--- src/rtl/button_led_ctrl.sv ---
// Push-button debouncer plus colour-mode/brightness control driving three
// active-low LED pins through a shared PWM generator.
module button_led_ctrl #(
  parameter int unsigned NUM_BUTTONS     = 2,
  parameter int unsigned DEBOUNCE_CYCLES = 250000,
  parameter int unsigned PWM_WIDTH       = 8,
  parameter int unsigned BRIGHT_STEP     = 16,
  parameter int unsigned BRIGHT_RESET    = 128
) (
  input  logic                   clock,
  input  logic                   reset_n,
  input  logic [NUM_BUTTONS-1:0] push_button_n,
  output logic [NUM_BUTTONS-1:0] button_state,
  output logic [NUM_BUTTONS-1:0] button_press,
  output logic [NUM_BUTTONS-1:0] button_release,
  output logic [2:0]             mode,
  output logic [PWM_WIDTH-1:0]   brightness,
  output logic                   led_red_n,
  output logic                   led_green_n,
  output logic                   led_blue_n
);

  localparam int unsigned CNT_W = $clog2(DEBOUNCE_CYCLES + 1);
  localparam int unsigned BW    = PWM_WIDTH + 1;

  localparam logic [CNT_W-1:0] CNT_LAST   = CNT_W'(DEBOUNCE_CYCLES - 1);
  localparam logic [BW-1:0]    STEP_W     = BW'(BRIGHT_STEP);
  localparam logic [BW-1:0]    BRIGHT_MAX = {1'b0, {PWM_WIDTH{1'b1}}};

  typedef enum logic [2:0] {
    MODE_OFF   = 3'd0,
    MODE_RED   = 3'd1,
    MODE_GREEN = 3'd2,
    MODE_BLUE  = 3'd3,
    MODE_WHITE = 3'd4
  } mode_e;

  logic [NUM_BUTTONS-1:0] sync_1;
  logic [NUM_BUTTONS-1:0] sync_2;
  logic [NUM_BUTTONS-1:0] synced;
  logic [CNT_W-1:0]       db_cnt [NUM_BUTTONS];

  mode_e                  mode_q;
  logic [PWM_WIDTH-1:0]   pwm_cnt;
  logic                   inc_press;
  logic                   dec_press;
  logic [BW-1:0]          bright_w;
  logic [BW-1:0]          bright_up;
  logic                   pwm_on;
  logic                   sel_red;
  logic                   sel_green;
  logic                   sel_blue;

  assign synced = ~sync_2;

  // Two-flop synchroniser followed by a per-button stability counter.
  always_ff @(posedge clock) begin
    if (!reset_n) begin
      sync_1         <= '1;
      sync_2         <= '1;
      button_state   <= '0;
      button_press   <= '0;
      button_release <= '0;
      for (int i = 0; i < NUM_BUTTONS; i++) begin
        db_cnt[i] <= '0;
      end
    end else begin
      sync_1 <= push_button_n;
      sync_2 <= sync_1;
      for (int i = 0; i < NUM_BUTTONS; i++) begin
        button_press[i]   <= 1'b0;
        button_release[i] <= 1'b0;
        if (synced[i] == button_state[i]) begin
          db_cnt[i] <= '0;
        end else if (db_cnt[i] == CNT_LAST) begin
          db_cnt[i]         <= '0;
          button_state[i]   <= synced[i];
          button_press[i]   <= synced[i];
          button_release[i] <= ~synced[i];
        end else begin
          db_cnt[i] <= db_cnt[i] + CNT_W'(1);
        end
      end
    end
  end

  assign inc_press = button_press[1];

  generate
    if (NUM_BUTTONS >= 3) begin : g_dec
      assign dec_press = button_press[2];
    end else begin : g_no_dec
      assign dec_press = 1'b0;
    end
  endgenerate

  // Colour-mode state machine; unused codes fall back to OFF.
  always_ff @(posedge clock) begin
    if (!reset_n) begin
      mode_q <= MODE_OFF;
    end else begin
      case (mode_q)
        MODE_OFF:   if (button_press[0]) mode_q <= MODE_RED;
        MODE_RED:   if (button_press[0]) mode_q <= MODE_GREEN;
        MODE_GREEN: if (button_press[0]) mode_q <= MODE_BLUE;
        MODE_BLUE:  if (button_press[0]) mode_q <= MODE_WHITE;
        MODE_WHITE: if (button_press[0]) mode_q <= MODE_OFF;
        default:    mode_q <= MODE_OFF;
      endcase
    end
  end

  assign mode = mode_q;

  // Saturating brightness arithmetic, one bit wider than the register.
  assign bright_w  = {1'b0, brightness};
  assign bright_up = bright_w + STEP_W;

  always_ff @(posedge clock) begin
    if (!reset_n) begin
      brightness <= PWM_WIDTH'(BRIGHT_RESET);
    end else if (inc_press && !dec_press) begin
      brightness <= (bright_up > BRIGHT_MAX) ? '1 : bright_up[PWM_WIDTH-1:0];
    end else if (dec_press && !inc_press) begin
      brightness <= (bright_w < STEP_W) ? '0 : PWM_WIDTH'(bright_w - STEP_W);
    end
  end

  assign pwm_on    = (pwm_cnt < brightness);
  assign sel_red   = (mode_q == MODE_RED)   || (mode_q == MODE_WHITE);
  assign sel_green = (mode_q == MODE_GREEN) || (mode_q == MODE_WHITE);
  assign sel_blue  = (mode_q == MODE_BLUE)  || (mode_q == MODE_WHITE);

  // Free-running PWM counter and registered LED pins.
  always_ff @(posedge clock) begin
    if (!reset_n) begin
      pwm_cnt     <= '0;
      led_red_n   <= 1'b1;
      led_green_n <= 1'b1;
      led_blue_n  <= 1'b1;
    end else begin
      pwm_cnt     <= pwm_cnt + PWM_WIDTH'(1);
      led_red_n   <= ~(pwm_on & sel_red);
      led_green_n <= ~(pwm_on & sel_green);
      led_blue_n  <= ~(pwm_on & sel_blue);
    end
  end

endmodule

--- config.mk ---
export PLATFORM = asap7
export DESIGN_NAME = button_led_ctrl
export DESIGN_NICKNAME = d
export VERILOG_FILES = /design/src/rtl/button_led_ctrl.sv
export SDC_FILE = /design/constraint.sdc
export NUM_CORES = 1
export LEC_CHECK = 0
export ABC_AREA = 1
export BUFFER_PORTS_ARGS = -buffer_cell BUFx2_ASAP7_75t_R
export CAP_MARGIN = 20
export CORE_ASPECT_RATIO = 0.5
export CORE_MARGIN = 1
export CORE_UTILIZATION = 45
export CORNER = TC
export CTS_CLUSTER_DIAMETER = 20
export DETAILED_ROUTE_END_ITERATION = 6
export PLACE_DENSITY = 0.76
export SLEW_MARGIN = 0
export SYNTH_ARGS = -nofsm -noshare
export SYNTH_HDL_FRONTEND = slang
export SYNTH_SLANG_ARGS = --single-unit
--- constraint.sdc ---
# times in ps, capacitances in fF
create_clock -name clock -period 287 [get_ports clock]
set_input_delay 28.7 -clock clock [delete_from_list [all_inputs] [get_ports clock]]
set_output_delay 28.7 -clock clock [all_outputs]
set_load 2 [all_outputs]
# After elaboration in Yosys (flattened, before gate mapping)
# Memory sizes are Yosys's and may differ from the RTL's.
# Index checks and enable logic that the tools add are counted.
# op_classes
bitwise_logic	20
n_mul	0
div	0
add_sub_neg	4
shift	0
reduce_logical	9
eq_ne	13
n_mux	37
magnitude_cmp	2
# ops
cell	n
2-to-1 mux 18 bit	6
adder 18 x 1 -> 18 bit, second input constant	2
== test 18 bit, second input constant	2
2-to-1 mux 1 bit	23
2-to-1 mux 8 bit	2
2-to-1 mux 3 bit	5
case mux 3 bit (5 select lines)	1
!= test 2 bit, second input constant	5
NOT 1 bit	10
adder 8 x 5 -> 9 bit, second input constant	1
greater-than comparator 9 x 8 -> 1 bit, second input constant	1
adder 8 x 1 -> 8 bit, second input constant	1
less-than comparator 8 bit	1
== test 3 x 2 -> 1 bit, second input constant	2
bitwise OR 1 bit	6
OR reduction 3 bit	2
AND reduction 5 bit	1
AND reduction 2 bit	2
AND 1 bit	3
== test 3 x 1 -> 1 bit, second input constant	1
== test 3 bit, second input constant	1
logical NOT 3 bit	1
logical OR 1 bit	3
== test 1 bit	2
NOT 2 bit	1
# totals
mem_bits_rw	36
latch_bits	0
in_bits	4
register_bits	32
romBits	0
n_memories	1
# memory_table
memory	words	width	rd	rd_ports_with_merged_regs	write_ports	line_no	source
db_cnt	2	18	2	0	2	41	logic [CNT_W-1:0] db_cnt [NUM_BUTTONS];

# Depth between registers and ports, before layout
# Gate-level depths: netlist of run 1.
# logic_depth
word_depth	8
ltp_mapped	9

# Worst setup path before layout of run 1
# No wires, ideal clock.
# synth_path
path_type	reg2reg
startpoint	mem db_cnt[0][0] in the netlist's numbering
endpoint	mem db_cnt[0][12] in the netlist's numbering
n_path_buf	1
t_required_ps	266.2
period_less_slack_ps	251.6
arrival_ps	230.8
path_stages_with_launch	8
path_slack_ps	35.4
setup_time_ps	20.8
cell_sequence	DFFHQNx1 NOR2x2 NAND2x2 NOR2x1 INVx2 OAI21x1 BUFx6f AOI21x1
# synth_rtl
element	line_no
from (decl)	41

==> results.cfg, run 1 <==
[clock_tree]
worstSkewPairLatency_ps = 62
clk_path_buf_depth = 2
clock_sinks = 65
cts-root-buf = BUFx4
path_clk_slew_ps = 22
numCtsBuffers = 9
cts-resized-gates = 0
htreeDepth = 3
cts_tree = done

[route]
drt_iter0_drc = 67
drt_pass1_iterations = 3
post_drt_wl_per_cell_um = 1.34
drcViolationCount = 0
route.vias.total = 2799
wirelength_um = 618
antenna_left = 0
via_per_inst = 6.06

[global_route]
grt_pass1_wl_um = 1090
m2_usage_pct = 11.9
track_usage_pct = 5.44
grt_max_degree = 17
top_usage_layer = M2
m4_usage_pct = 2.25
overflow = 0
grt_pass1_vias = 2675
use_m3_pct = 9.99

[placement]
portBuffers = 23
dpl_cell_area_um2 = 50.8
dp_slack_ps = 27.0
hpwlAfterDp_um = 466
place.gp.congestion = 0.541

[run]
drv_cap = 0

[critical_path]
cp_data_required_time_ps = 334
path_class = register to register
worstSetupEndpointType = register
arrival_ps = 311
critPathLaunchType = register
critPathMaxFanout = 16

[die]
io_pins = 24
die_y_um = 9.29
dieArea_um2 = 154
die_x_um = 16.6
coreArea_um2 = 102
initial_utilization_pct = 46.9
num_rows = 26

[cells_and_area]
nFillCells = 510
antenna_cells = 0
syn2layout_area_growth_pct = 10.3
fin_area_um2 = 52.8
drive_gt1_share_pct = 28.8
layout.nets = 409

[synthesis]
synth-main-ff-cell = DFFHQNx1
async_reset_ff_share_pct = 0
syn_nets = 371
synth_area_um2 = 47.9
synth.most_common_cell = DFFHQNx1
synth_top_area_share_pct = 39.6
synth_top_cells_by_count = DFFHQNx1 (65), NOR2x1 (58), INVx1 (53), NAND2x1 (29), AND3x1 (17)
synth_seq_area_share_pct = 39.6
syn_avg_cell_area_um2 = 0.130
synth_area_leader_cell = DFFHQNx1
ys_warn_count = 1
syn_inst = 367
yosysUniqueCellTypes = 30
ys_seq_elements = 65
synthTopCellsByArea = DFFHQNx1 (40%), NOR2x1 (11%), XOR2x2 (5.4%), NAND2x1 (5.3%), INVx1 (4.8%)

[sta]
fin_hold_ws_ps = 10.6
fin_setup_tns_ps = 0
finalWorstSetupSlack_ps = 23.1
rsz0062_at_grt = no
min_period_ps = 264
max_freq_mhz = 3790
finalSetupViolations = 0
fin_crit_sh_pct = 92.0
slew_violations = 0
hold_violations = 0
slew_headroom_pct = 65.0
worst_clock_skew_ps = 4.23
max_slew.worst_pin.slew_ps = 112

[min_path]
hp-class = input pin to register

[status]
status = completed

[power]
irDropWorstVdd_uv = 2270
power_mw = 0.464
p_leak_nw = 46.8
p_per_area_mw_per_mm2 = 8790
path summary, 6_finish.rpt:
path,from,endpoint,slack [ps],cells after the start
worst max register to register,db_cnt[1][0],db_cnt[1][15],23,7
worst max-delay path,db_cnt[1][0],db_cnt[1][15],23,7
worst min-delay path,reset_n,sync_2[0],11,4
worst min register to register,sync_1[1],sync_2[1],46,1
flip-flops by register name (all words and copies together), names as in the netlist:
signal / flops
pwm_cnt: 8
button_release: 2
db_cnt: 36
button_press: 2
led_green_n: 1
sync_2: 2
brightness: 5
button_state: 2
sync_1: 2
led_red_n: 1
led_blue_n: 1
mode: 3
power breakdown:
part | switching [mW] | internal, mW
clock | 0.0983 | 0.0838
sequential | 0.00159 | 0.268
combinational | 0.00684 | 0.00522
total | 0.107 | 0.357
cells by family (layout without fill, tap and decap cells):
group / after synthesis / after routing / share of synthesized area [%]
buffers and inverters: 66 / 109 / 7.31
AND/OR/NAND/NOR: 161 / 161 / 33.9
flip-flops: 65 / 65 / 39.6
XOR/XNOR: 22 / 22 / 7.37
AO/OA/AOI/OAI: 53 / 53 / 11.8
per-stage QoR:
step | std cells | utilization, %
finish | 462 | 51.8
detailed placement | 440 | 49.8
global placement | 440 | 49.8
floorplan | 367 | -
CTS | 460 | 51.6
global route | 462 | 51.8
critical path, cell delays in order (launching register included):
cell,delay [ps]
DFFHQNx1,69
NOR2x2,26
NAND2x2,22
NOR2x2,17
AND2x4,25
NAND2x2,18
NAND2x2,43
AOI21x1,24
what timing repair did:
| item | in CTS | in global routing |
|---|---|---|
| endpoints found under the setup margin | 0 | 0 |
| endpoints found under the hold margin | 3 | 2 |
| hold buffers | 4 | 2 |
| setup buffers | 0 | 0 |
layer usage:
metal  up-vias  wire (um)
M6           0          0
M1        1223          -
M3          72        282
M4          24         34
M5           0         22
M7           -          0
M2        1480        278
cell usage in the layout (no fill, tap or decap), drive strengths merged:
| cell type | synthesis | final |
|---|---|---|
| AO22 | 1 | 1 |
| AND3 | 17 | 17 |
| NAND3 | 13 | 13 |
| NOR3 | 5 | 5 |
| AOI21 | 13 | 13 |
| XNOR2 | 6 | 6 |
| BUF | 8 | 47 |
| OR4 | 2 | 2 |
| OR3 | 6 | 6 |
| NOR2 | 65 | 65 |
| AOI22 | 2 | 2 |
| AO21 | 16 | 16 |
| AND2 | 14 | 14 |
| NAND2 | 34 | 34 |
| OR2 | 2 | 2 |
| XOR2 | 16 | 16 |
| INV | 58 | 62 |
| OAI21 | 9 | 9 |
| DFFHQN | 65 | 65 |
| AND4 | 3 | 3 |
| OA21 | 10 | 10 |
| OA211 | 2 | 2 |
final cells by class:
type / instances / area (um^2) / area share [%]
Multi-Input combinational cell: 236 / 25.4 / 48.1
Sequential cell: 65 / 19.0 / 35.9
Timing Repair Buffer: 35 / 2.70 / 5.11
Inverter: 58 / 2.62 / 4.97
Tap cell: 52 / 1.52 / 2.87
Clock buffer: 12 / 1.27 / 2.40
Clock inverter: 4 / 0.321 / 0.608
Power figures use the tool's default switching activity.
==> inputs of run 2 (changes only) <==
--- a/config.mk
+++ b/config.mk
@@ -5,16 +5,14 @@
 export SDC_FILE = /design/constraint.sdc
 export NUM_CORES = 1
 export LEC_CHECK = 0
-export ABC_AREA = 1
 export BUFFER_PORTS_ARGS = -buffer_cell BUFx2_ASAP7_75t_R
-export CAP_MARGIN = 20
 export CORE_ASPECT_RATIO = 0.5
 export CORE_MARGIN = 1
 export CORE_UTILIZATION = 45
 export CORNER = TC
 export CTS_CLUSTER_DIAMETER = 20
 export DETAILED_ROUTE_END_ITERATION = 6
-export PLACE_DENSITY = 0.76
+export PLACE_DENSITY = 0.79
 export SLEW_MARGIN = 0
 export SYNTH_ARGS = -nofsm -noshare
 export SYNTH_HDL_FRONTEND = slang
==> constraint.sdc (replaced) <==
# times in ps, capacitances in fF
create_clock -name clock -period 216 [get_ports clock]
set_input_delay 21.6 -clock clock [delete_from_list [all_inputs] [get_ports clock]]
set_output_delay 21.6 -clock clock [all_outputs]
set_load 2 [all_outputs]
==> run 2 against run 1 <==
Against the previous run:
- the flow now finishes with violations (negative setup slack)
- sequential power up 33%
- register-to-register slack worse by 61 ps
- hold slack better by 4.5 ps
- die area down 7.3%
- cell area up 8.0%
- total power up 37%
- clock skew down 0.59 ps
- non-clock buffer count up 85
- worst setup slack worse by 61 ps
- synthesized cell count down 14%
- critical path type unchanged
==> results.cfg, run 2 <==
[status]
status = finished, violations left
failed_checks = negative setup slack

[global_route]
grt_pass1_wl_um = 1390
track_usage_pct = 7.67
grt_max_degree = 20
overflow = 0
grt_pass1_vias = 3217

[die]
num_rows = 25
die_x_um = 15.9
initial_utilization_pct = 46.6
die_y_um = 8.96
dieArea_um2 = 143
coreArea_um2 = 93.7
io_pins = 24

[synthesis]
async_reset_ff_share_pct = 0
synth_area_leader_cell = DFFHQNx1
synthTopCellsByArea = DFFHQNx1 (43%), AND4x1 (5.4%), XOR2x2 (5.1%), AND3x1 (4.4%), OR3x1 (4.4%)
synth_top_cells_by_count = DFFHQNx1 (65), INVx1 (34), AND4x1 (23), AND3x1 (22), OR3x1 (22)
synth-main-ff-cell = DFFHQNx1
yosysUniqueCellTypes = 33
syn_nets = 320
ys_seq_elements = 65
synth.most_common_cell = DFFHQNx1
syn_inst = 316
syn_avg_cell_area_um2 = 0.138
synth_seq_area_share_pct = 43.4
synth_top_area_share_pct = 43.4
synth_area_um2 = 43.7
ys_warn_count = 1

[route]
drcViolationCount = 0
wirelength_um = 840
route.vias.total = 3287
drt_iter0_drc = 67
drt_pass1_iterations = 4
post_drt_wl_per_cell_um = 1.73
via_per_inst = 6.78
antenna_left = 0

[clock_tree]
worstSkewPairLatency_ps = 63
clk_path_buf_depth = 2
path_clk_slew_ps = 22
numCtsBuffers = 9
htreeDepth = 3
cts-root-buf = BUFx4
cts_tree = done
clock_sinks = 65

[sta]
max_freq_mhz = 3940
finalWorstSetupSlack_ps = -37.6
fin_hold_ws_ps = 15.1
finalSetupViolations = 40
hold_violations = 0
rsz0062_at_grt = yes
worst_clock_skew_ps = 3.64
min_period_ps = 254
max_slew.worst_pin.slew_ps = 70.6
slew_headroom_pct = 77.9
slew_violations = 0
fin_crit_sh_pct = 117

[cells_and_area]
antenna_cells = 0
final_common_cell = BUFx3
nFillCells = 385
syn2layout_area_growth_pct = 30.6
multiInputGateArea_um2 = 22.7
regArea_um2 = 19.0
fin_area_um2 = 57.0
stdcell_count = 485
layout.nets = 434
final_cell_mix = BUFx3 (79), DFFHQNx1 (64), INVx1 (33), BUFx2 (31)
drive_gt1_share_pct = 46.7
top_register = db_cnt
reg.largest.list = db_cnt (36), pwm_cnt (8), brightness (5)
largest_reg_flops = 36

[critical_path]
worstSetupEndpointType = register
path_class = register to register
critPathMaxFanout = 4
arrival_ps = 313
critPathLaunchType = register
cp_data_required_time_ps = 276

[placement]
portBuffers = 23
place_inst = 437
place.gp.congestion = 0.569
dpl_cell_area_um2 = 51.7
hpwlAfterDp_um = 573

[min_path]
hp-class = input pin to register

[power]
irDropWorstVdd_uv = 3950
p_per_area_mw_per_mm2 = 11100
p_leak_nw = 64.1

[run]
drv_cap = 0
## run 2: changes by cell type after synthesis, sizes merged, moves of 13 or more
| cell | change |
|---|---|
| NOR2 | -59 |
| OR4 | +13 |
| INV | -24 |
| AOI21 | -13 |
| NAND2 | -18 |
| OR3 | +16 |
| AND4 | +24 |
## run 2: cell families after synthesis
family | synth area share [%]
compound gates | 10.2
xor+xnor | 6.61
simple gates | 32.6
buf+inv | 7.18
flops | 43.4
## run 2: final cells by class
class / instances / area share, %
Clock buffer: 12 / 2.46
Clock inverter: 4 / 0.512
Inverter: 34 / 2.63
Multi-Input combinational cell: 200 / 39.8
Sequential cell: 65 / 33.3
Tap cell: 50 / 2.56
Timing Repair Buffer: 120 / 18.8
## run 2: worst paths after layout
kind | start | to | slack (ps) | cells after the start
min reg2reg | sync_1[0] | sync_2[0] | 46 | 1
max | db_cnt[0][4] | db_cnt[0][17] | -38 | 5
max reg2reg | db_cnt[0][4] | db_cnt[0][17] | -38 | 5
min | push_button_n[1] | sync_1[1] | 15 | 4
## run 2: power by group
group	total [mW]	internal, mW	switching (mW)	leakage, nW
Combinational	0.0205	0.0109	0.00957	47.8
Clock	0.255	0.125	0.130	2.06
Sequential	0.358	0.357	0.00156	14.3
Total	0.634	0.493	0.141	64.1
## run 2: stage by stage
stage               utilization, %  power, mW  setup WS (ps)  TNS [ps]
floorplan                        -      0.385          -56.5      -927
global placement              55.2      0.390          -30.5      -647
detailed placement            55.2      0.391          -33.6      -769
CTS                           59.5      0.635          -34.3      -582
global route                  60.8      0.647          -41.3      -883
finish                        60.8      0.634          -37.6      -694
## run 2: worst max-delay path, cell delays in order, from the launching register on
cell      delay, ps
DFFHQNx1         55
OR5x1            62
OR4x1            52
BUFx6f           24
OR4x1            37
AND4x2           20
## run 2: timing repair
item,in CTS,in global routing
hold buffers,7,0
cloned,2,0
setup buffers,11,12
endpoints found under the hold margin,5,0
pin swaps,36,27
resized for setup,5,4
endpoints found under the setup margin,43,46
## run 2: layer usage
metal | track usage [%] | wire (um) | vias to the layer above | share of wire, %
M1 | - | - | 1335 | -
M5 | 2.00 | 18 | 0 | 2.1
M7 | 0 | 0 | - | 0
M6 | 0 | 0 | 0 | 0
M2 | 14.9 | 306 | 1769 | 36
M4 | 3.40 | 59 | 31 | 7.0
M3 | 16.8 | 456 | 152 | 54
